$ cat config.mk
export PLATFORM = asap7
export DESIGN_NAME = game_state_responder
export DESIGN_NICKNAME = d
export VERILOG_FILES = /design/src/rtl/game_pkg.sv /design/src/rtl/sec_timer.sv /design/src/rtl/game_state_responder.sv
export SDC_FILE = /design/constraint.sdc
export NUM_CORES = 1
export LEC_CHECK = 0
export ABC_AREA = 1
export BUFFER_PORTS_ARGS = -buffer_cell BUFx2_ASAP7_75t_R
export CORE_UTILIZATION = 60
export CORNER = BC
export DETAILED_ROUTE_END_ITERATION = 8
export GPL_ROUTABILITY_DRIVEN = 0
export PLACE_DENSITY = 0.82
export RECOVER_POWER = 25
export SKIP_LAST_GASP = 1
export SYNTH_ARGS = -nofsm -noshare
export SYNTH_HDL_FRONTEND = slang
export SYNTH_SLANG_ARGS = --single-unit
$ cat constraint.sdc
# times in ps, capacitances in fF
create_clock -name clk_1mhz -period 280 [get_ports clk_1mhz]
set_input_delay 42 -clock clk_1mhz [delete_from_list [all_inputs] [get_ports clk_1mhz]]
set_output_delay 42 -clock clk_1mhz [all_outputs]
set_load 0.5 [all_outputs]
$ cat src/rtl/game_pkg.sv
// game_pkg: shared definitions for the game-state responder slice.
// Holds the game state codes, the controller command (flag) codes,
// field width constants and a small saturating-increment helper.
package game_pkg;

  localparam int FLAG_W  = 4;
  localparam int STATE_W = 3;
  localparam int STAGE_W = 2;
  localparam int LIVES_W = 2;
  localparam int SCORE_W = 10;
  localparam int TIMER_W = 7;

  // Game state codes; 2, 6 and 7 are unused.
  typedef enum logic [STATE_W-1:0] {
    ST_READY = 3'd0,
    ST_PLAY  = 3'd1,
    ST_OVER  = 3'd3,
    ST_SCLR  = 3'd4,
    ST_GCLR  = 3'd5
  } game_state_e;

  // Command codes issued by the main game FSM.
  localparam logic [FLAG_W-1:0] F_SCORE  = 4'b0001;
  localparam logic [FLAG_W-1:0] F_LIFE   = 4'b0010;
  localparam logic [FLAG_W-1:0] F_RESUME = 4'b0101;
  localparam logic [FLAG_W-1:0] F_READY  = 4'b1000;
  localparam logic [FLAG_W-1:0] F_SCLR   = 4'b1100;
  localparam logic [FLAG_W-1:0] F_OVER   = 4'b1101;
  localparam logic [FLAG_W-1:0] F_GCLR   = 4'b1110;

  localparam logic [STAGE_W-1:0] STAGE_LAST = 2'd3;

  // Score increment that sticks at the limit instead of wrapping.
  function automatic logic [SCORE_W-1:0] score_sat_inc(
    input logic [SCORE_W-1:0] value,
    input logic [SCORE_W-1:0] limit
  );
    return (value < limit) ? (value + 10'd1) : limit;
  endfunction

endpackage

$ cat src/rtl/sec_timer.sv
// sec_timer: 1 Hz prescaler plus 7-bit seconds down-counter.
// Ports:
//   clk_1mhz     in   system clock
//   rst          in   synchronous active-high reset
//   load         in   load load_val, clear prescaler (wins over everything)
//   load_val     in   seconds to load; loading 0 leaves the timer stopped
//   stop         in   stop counting, timer value frozen
//   timer        out  seconds remaining
//   running      out  counting down
//   sec_posedge  out  one-cycle pulse on every elapsed second
module sec_timer
  import game_pkg::*;
#(
  parameter int CLK_HZ = 1000000
) (
  input  logic               clk_1mhz,
  input  logic               rst,
  input  logic               load,
  input  logic [TIMER_W-1:0] load_val,
  input  logic               stop,
  output logic [TIMER_W-1:0] timer,
  output logic               running,
  output logic               sec_posedge
);

  localparam int PRESC_W = (CLK_HZ > 1) ? $clog2(CLK_HZ) : 1;
  localparam logic [PRESC_W-1:0] PRESC_LAST = PRESC_W'(CLK_HZ - 1);
  localparam logic [PRESC_W-1:0] PRESC_ONE  = PRESC_W'(1);
  localparam logic [PRESC_W-1:0] PRESC_ZERO = PRESC_W'(0);

  logic [PRESC_W-1:0] presc_r;
  logic [TIMER_W-1:0] timer_r;
  logic               running_r;
  logic               sec_r;

  // Prescaler and down-counter; a load in the wrap cycle suppresses the tick.
  always_ff @(posedge clk_1mhz) begin
    if (rst) begin
      presc_r   <= PRESC_ZERO;
      timer_r   <= 7'd0;
      running_r <= 1'b0;
      sec_r     <= 1'b0;
    end else if (load) begin
      presc_r   <= PRESC_ZERO;
      timer_r   <= load_val;
      running_r <= (load_val != 7'd0);
      sec_r     <= 1'b0;
    end else if (stop) begin
      presc_r   <= PRESC_ZERO;
      running_r <= 1'b0;
      sec_r     <= 1'b0;
    end else if (running_r) begin
      if (presc_r == PRESC_LAST) begin
        presc_r   <= PRESC_ZERO;
        sec_r     <= 1'b1;
        timer_r   <= timer_r - 7'd1;
        // Reaching zero stops the counter in the same cycle.
        running_r <= (timer_r != 7'd1);
      end else begin
        presc_r <= presc_r + PRESC_ONE;
        sec_r   <= 1'b0;
      end
    end else begin
      presc_r <= PRESC_ZERO;
      sec_r   <= 1'b0;
    end
  end

  assign timer       = timer_r;
  assign running     = running_r;
  assign sec_posedge = sec_r;

endmodule

$ cat src/rtl/game_state_responder.sv
// game_state_responder: executes controller commands (flag + trig edge),
// tracks game state, stage, lives and score, owns the seconds timer and
// acknowledges every accepted command with a one-cycle done pulse.
// Ports:
//   clk_1mhz       in   system clock
//   rst            in   synchronous active-high reset
//   flag[3:0]      in   command code
//   trig           in   command strobe, acted on at its rising edge
//   done           out  one-cycle acknowledge (also for ignored commands)
//   sec_posedge    out  one pulse per elapsed second while running
//   timer_running  out  timer counting down
//   timer[6:0]     out  seconds remaining
//   state[2:0]     out  game state code
//   stage[1:0]     out  current stage
//   lives[1:0]     out  remaining lives
//   score[9:0]     out  current score
module game_state_responder
  import game_pkg::*;
#(
  parameter int CLK_HZ       = 1000000,
  parameter int COUNTDOWN_S  = 3,
  parameter int STAGE_TIME_S = 30,
  parameter int INIT_LIVES   = 3,
  parameter int SCORE_MAX    = 999
) (
  input  logic         clk_1mhz,
  input  logic         rst,
  input  logic [3:0]   flag,
  input  logic         trig,
  output logic         done,
  output logic         sec_posedge,
  output logic         timer_running,
  output logic [6:0]   timer,
  output logic [2:0]   state,
  output logic [1:0]   stage,
  output logic [1:0]   lives,
  output logic [9:0]   score
);

  localparam logic [TIMER_W-1:0] COUNT_VAL  = TIMER_W'(COUNTDOWN_S);
  localparam logic [TIMER_W-1:0] STAGE_VAL  = TIMER_W'(STAGE_TIME_S);
  localparam logic [LIVES_W-1:0] LIVES_INIT = LIVES_W'(INIT_LIVES);
  localparam logic [SCORE_W-1:0] SCORE_LIM  = SCORE_W'(SCORE_MAX);

  game_state_e        state_r, state_nxt_s;
  logic [STAGE_W-1:0] stage_r, stage_nxt_s;
  logic [LIVES_W-1:0] lives_r, lives_nxt_s;
  logic [SCORE_W-1:0] score_r, score_nxt_s;
  logic               trig_r;
  logic               done_r;
  logic               accept_s;
  logic               load_s;
  logic [TIMER_W-1:0] load_val_s;
  logic               stop_s;
  logic               running_s;

  assign accept_s = trig & ~trig_r;

  // Next game state and timer control for an accepted command.
  always_comb begin
    state_nxt_s = state_r;
    stage_nxt_s = stage_r;
    lives_nxt_s = lives_r;
    score_nxt_s = score_r;
    load_s      = 1'b0;
    load_val_s  = 7'd0;
    stop_s      = 1'b0;
    if (accept_s) begin
      case (state_r)
        ST_READY: begin
          case (flag)
            F_RESUME: begin
              load_s     = 1'b1;
              load_val_s = COUNT_VAL;
            end
            F_READY: begin
              // Play only starts once the countdown has run out.
              if (!running_s) begin
                state_nxt_s = ST_PLAY;
                load_s      = 1'b1;
                load_val_s  = STAGE_VAL;
              end else begin
                state_nxt_s = ST_READY;
              end
            end
            default: state_nxt_s = ST_READY;
          endcase
        end
        ST_PLAY: begin
          case (flag)
            F_SCORE: score_nxt_s = score_sat_inc(score_r, SCORE_LIM);
            F_LIFE:  lives_nxt_s = (lives_r != 2'd0) ? (lives_r - 2'd1) : 2'd0;
            F_SCLR: begin
              state_nxt_s = ST_SCLR;
              stop_s      = 1'b1;
            end
            F_OVER: begin
              state_nxt_s = ST_OVER;
              stop_s      = 1'b1;
            end
            F_GCLR: begin
              state_nxt_s = ST_GCLR;
              stop_s      = 1'b1;
            end
            default: state_nxt_s = ST_PLAY;
          endcase
        end
        ST_SCLR: begin
          if (flag == F_READY) begin
            state_nxt_s = ST_READY;
            stage_nxt_s = (stage_r != STAGE_LAST) ? (stage_r + 2'd1) : STAGE_LAST;
            load_s      = 1'b1;
          end else begin
            state_nxt_s = ST_SCLR;
          end
        end
        ST_OVER, ST_GCLR: begin
          if (flag == F_READY) begin
            state_nxt_s = ST_READY;
            stage_nxt_s = 2'd0;
            lives_nxt_s = LIVES_INIT;
            score_nxt_s = 10'd0;
            load_s      = 1'b1;
          end else begin
            state_nxt_s = state_r;
          end
        end
        default: state_nxt_s = ST_READY;
      endcase
    end else begin
      state_nxt_s = state_r;
    end
  end

  // Game registers, trig history and acknowledge.
  always_ff @(posedge clk_1mhz) begin
    if (rst) begin
      state_r <= ST_READY;
      stage_r <= 2'd0;
      lives_r <= LIVES_INIT;
      score_r <= 10'd0;
      trig_r  <= 1'b0;
      done_r  <= 1'b0;
    end else begin
      state_r <= state_nxt_s;
      stage_r <= stage_nxt_s;
      lives_r <= lives_nxt_s;
      score_r <= score_nxt_s;
      trig_r  <= trig;
      done_r  <= accept_s;
    end
  end

  sec_timer #(
    .CLK_HZ(CLK_HZ)
  ) u_sec_timer (
    .clk_1mhz   (clk_1mhz),
    .rst        (rst),
    .load       (load_s),
    .load_val   (load_val_s),
    .stop       (stop_s),
    .timer      (timer),
    .running    (running_s),
    .sec_posedge(sec_posedge)
  );

  assign timer_running = running_s;
  assign done          = done_r;
  assign state         = state_r;
  assign stage         = stage_r;
  assign lives         = lives_r;
  assign score         = score_r;

endmodule

==> key figures <==
Outcome
  • Status: finished clean

Drt
  • Vias per Instance: 6.33
  • Vias after detailed routing: 3047
  • Average wire per standard cell: 1.49 microns
  • DRC: 0
  • Iteration-0 DRC Markers: 49
  • First-pass DRT Iterations: 3
  • Antenna Violating Nets Remaining: 0
  • DRT Wirelength: 716 microns

Global routing
  • Vias in the first global route: 2970
  • Pin count of the biggest net entering global routing: 20
  • First-pass GRT wire length: 1260 microns
  • GRT overflow: 0
  • Gr usage total: 0.0770

Placement
  • Half-perimeter wire length after placement: 583 microns
  • Post-Place Cells: 473
  • Number of port buffers: 33

Setup path
  • CP Class: flip-flop to flip-flop
  • Crit. End Element: flip-flop
  • Worst setup SP type: flip-flop
  • Crit path DAT: 268 ps
  • Critical Path RT: 311 ps
  • CP max FO: 19

STA
  • Sum of negative setup slack: 0 ps
  • Hold Vio Cnt, Final: 0
  • Final setup viols: 0
  • Final min period: 238 ps
  • F_max: 4.21 GHz
  • Layout Skew: 3.99 ps
  • Slew Limit Fails: 0
  • Final period utilization: 0.849
  • Pin slew with the least headroom to its limit: 123 ps
  • RSZ-0062 raised after global routing: false
  • Worst rel slew slack: 0.615

Logic synthesis
  • Synth async-reset ratio: 0
  • Commonest cells post-synth: 55 x NAND2x1, 53 x INVx1, 48 x DFFHQNx1, 48 x NOR2x1, 30 x AOI21x1
  • Main flop type after synthesis: DFFHQNx1
  • Synth Cell Area: 48.0 sq um
  • Area share of the largest cell type after synthesis: 0.292
  • Post-synthesis register bit count: 48
  • Synth area leaders: DFFHQNx1 29%, NAND2x1 10%, NOR2x1 8.8%, AOI21x1 7.3%, NAND3x1 5.3%
  • Distinct cells, synth: 36
  • Synth area leader: DFFHQNx1
  • Count leader, synth: NAND2x1
  • Syn_nets: 390
  • Syn Area/Cell: 0.125 sq um
  • Synthesis Warnings: 1
  • Sequential area share after synthesis: 0.292
  • Post-Syn Instances: 383

Layout
  • Area Growth Syn to Fin: 8.39%
  • Total inserted antenna cells: 0
  • Non-Filler Instances: 481
  • Share of cells above drive strength 1: 0.237
  • Area of the multi-input gates: 29.9 sq um
  • Nets: 423
  • Reg area: 14.0 sq um
  • Fill count: 419

Floorplanning
  • Die area: 120 sq um
  • Row cnt: 32
  • Initial core utilization: 0.623
  • Die H: 10.9 microns
  • Core area: 77.0 sq um
  • Die Wd: 10.9 microns
  • Number of I/O pins: 34

Power
  • LEAKAGE: 31.3 nW
  • Logic pwr share: 0.109
  • Sw Share: 0.268
  • PD cells: 8460 nW/um^2
  • Flop pwr share: 0.594
  • Peak VDD IR: 3.04 mV
  • Clock group share of total power: 0.297
  • NetSw: 0.000118 W
  • Power Internal: 0.000322 W

Clock tree
  • CTS root buffer: BUFx2
  • Inserted Clock Buffers: 5
  • Number of post-CTS setup repair buffers: 0
  • Clock transition at path regs: 31 ps
  • Clock buffer depth: 2
  • H-tree depth: 2
  • CTS tree: done
  • CTS Sinks: 48
  • Resize count post-CTS: 0
  • Skew-Pair Late Insertion Delay: 42 ps
  • Hold_buf cts: 0

Worst hold path
  • Worst Hold Class: input pin to flip-flop

Flow run
  • Number of max-cap violations: 0
-- state kept, by name (all words and copies together) (netlist names), 2 cells and up --
signal	cells
u_sec_timer.timer	7
stage	2
lives	2
u_sec_timer.presc_r	20
score	10
state	3
-- cells in the final DEF (no fill, tap or decap) --
| master | n |
|---|---|
| INVx5 | 1 |
| AOI21x1 | 30 |
| INVx6 | 1 |
| OR2x2 | 2 |
| AND3x1 | 9 |
| INVx3 | 3 |
| AO21x2 | 1 |
| INVx4 | 1 |
| AO31x2 | 4 |
| NAND3x1 | 16 |
| OAI21x1 | 19 |
| NOR3x1 | 15 |
| NAND2x1 | 55 |
| NOR2x1 | 48 |
| AND4x1 | 5 |
| INVx2 | 2 |
| INVx1 | 54 |
| OA21x2 | 2 |
| OR5x1 | 1 |
| NAND3x2 | 2 |
| AND2x2 | 14 |
| BUFx3 | 2 |
| NOR3x2 | 1 |
| DFFHQNx1 | 48 |
| BUFx2 | 38 |
| XNOR2x2 | 1 |
| OR3x1 | 2 |
| XOR2x2 | 13 |
| BUFx4f | 2 |
| NAND2x2 | 1 |
| AOI211x1 | 1 |
| OAI22x1 | 1 |
| OR4x1 | 3 |
| AO21x1 | 11 |
| NOR2x2 | 8 |
-- logic make-up (layout without fill, tap and decap cells) --
group	count (synthesis)	in the layout	share of synthesized area
buf+inv	70	104	0.0839
simple gates	182	182	0.406
xor+xnor	14	14	0.0468
flops	48	48	0.292
compound gates	69	69	0.172
-- power groups by stage --
stage | logic [W] | clock network [W] | registers [W]
floorplan | 0.0000419 | 0 | 0.000271
global placement | 0.0000477 | 0 | 0.000272
CTS | 0.0000482 | 0.000131 | 0.000261
global route | 0.0000501 | 0.000137 | 0.000262
detailed placement | 0.0000481 | 0 | 0.000272
finish | 0.0000479 | 0.000131 | 0.000261
-- metrics by stage --
| stage | area, sq um | setup slack (ps) | power [W] | hold WS [ps] | util |
|---|---|---|---|---|---|
| global route | 52.0 | 35.0 | 0.000449 | 8.96 | 0.675 |
| floorplan | 48.0 | 69.9 | 0.000313 | 37.7 | - |
| global placement | 51.3 | 51.8 | 0.000319 | 39.5 | 0.667 |
| CTS | 52.0 | 45.5 | 0.000441 | 10.2 | 0.676 |
| detailed placement | 51.3 | 49.6 | 0.000320 | 39.9 | 0.667 |
| finish | 52.0 | 42.4 | 0.000440 | 10.3 | 0.675 |
-- worst paths after layout --
kind	start	to	slack (ps)	depth (start not counted)
min	trig	trig_r$_SDFF_PP0_	10	2
max	state[1]$_SDFFE_PP0P_	u_sec_timer.presc_r[18]$_SDFF_PP0_	42	6
max reg2reg	state[1]$_SDFFE_PP0P_	u_sec_timer.presc_r[18]$_SDFF_PP0_	42	6
min reg2reg	lives[1]$_SDFFE_PP1P_	lives[0]$_SDFFE_PP1P_	41	1
-- worst max-delay path, cell delays in order, from the launching register on --
cell      delay (ps)
DFFHQNx1          65
NAND2x2           33
NOR3x1            15
AOI21x1           24
AND2x2            23
NAND3x2           34
AOI21x1           20
-- metal layers --
metal	track usage	vias up	routed length [microns]
M4	0.0199	21	39
M5	0.0190	0	15
M1	-	1280	-
M7	0	-	0
M2	0.179	1638	312
M6	0	0	0
M3	0.155	108	348
-- final cells by class --
class	instances	share of cell area
Tap cell	64	0.0359
Inverter	61	0.0564
Timing Repair Buffer	35	0.0496
Multi-Input combinational cell	265	0.576
Clock inverter	1	0.00140
Sequential cell	48	0.269
Clock buffer	7	0.0115
(Power assumes the default switching activity.)
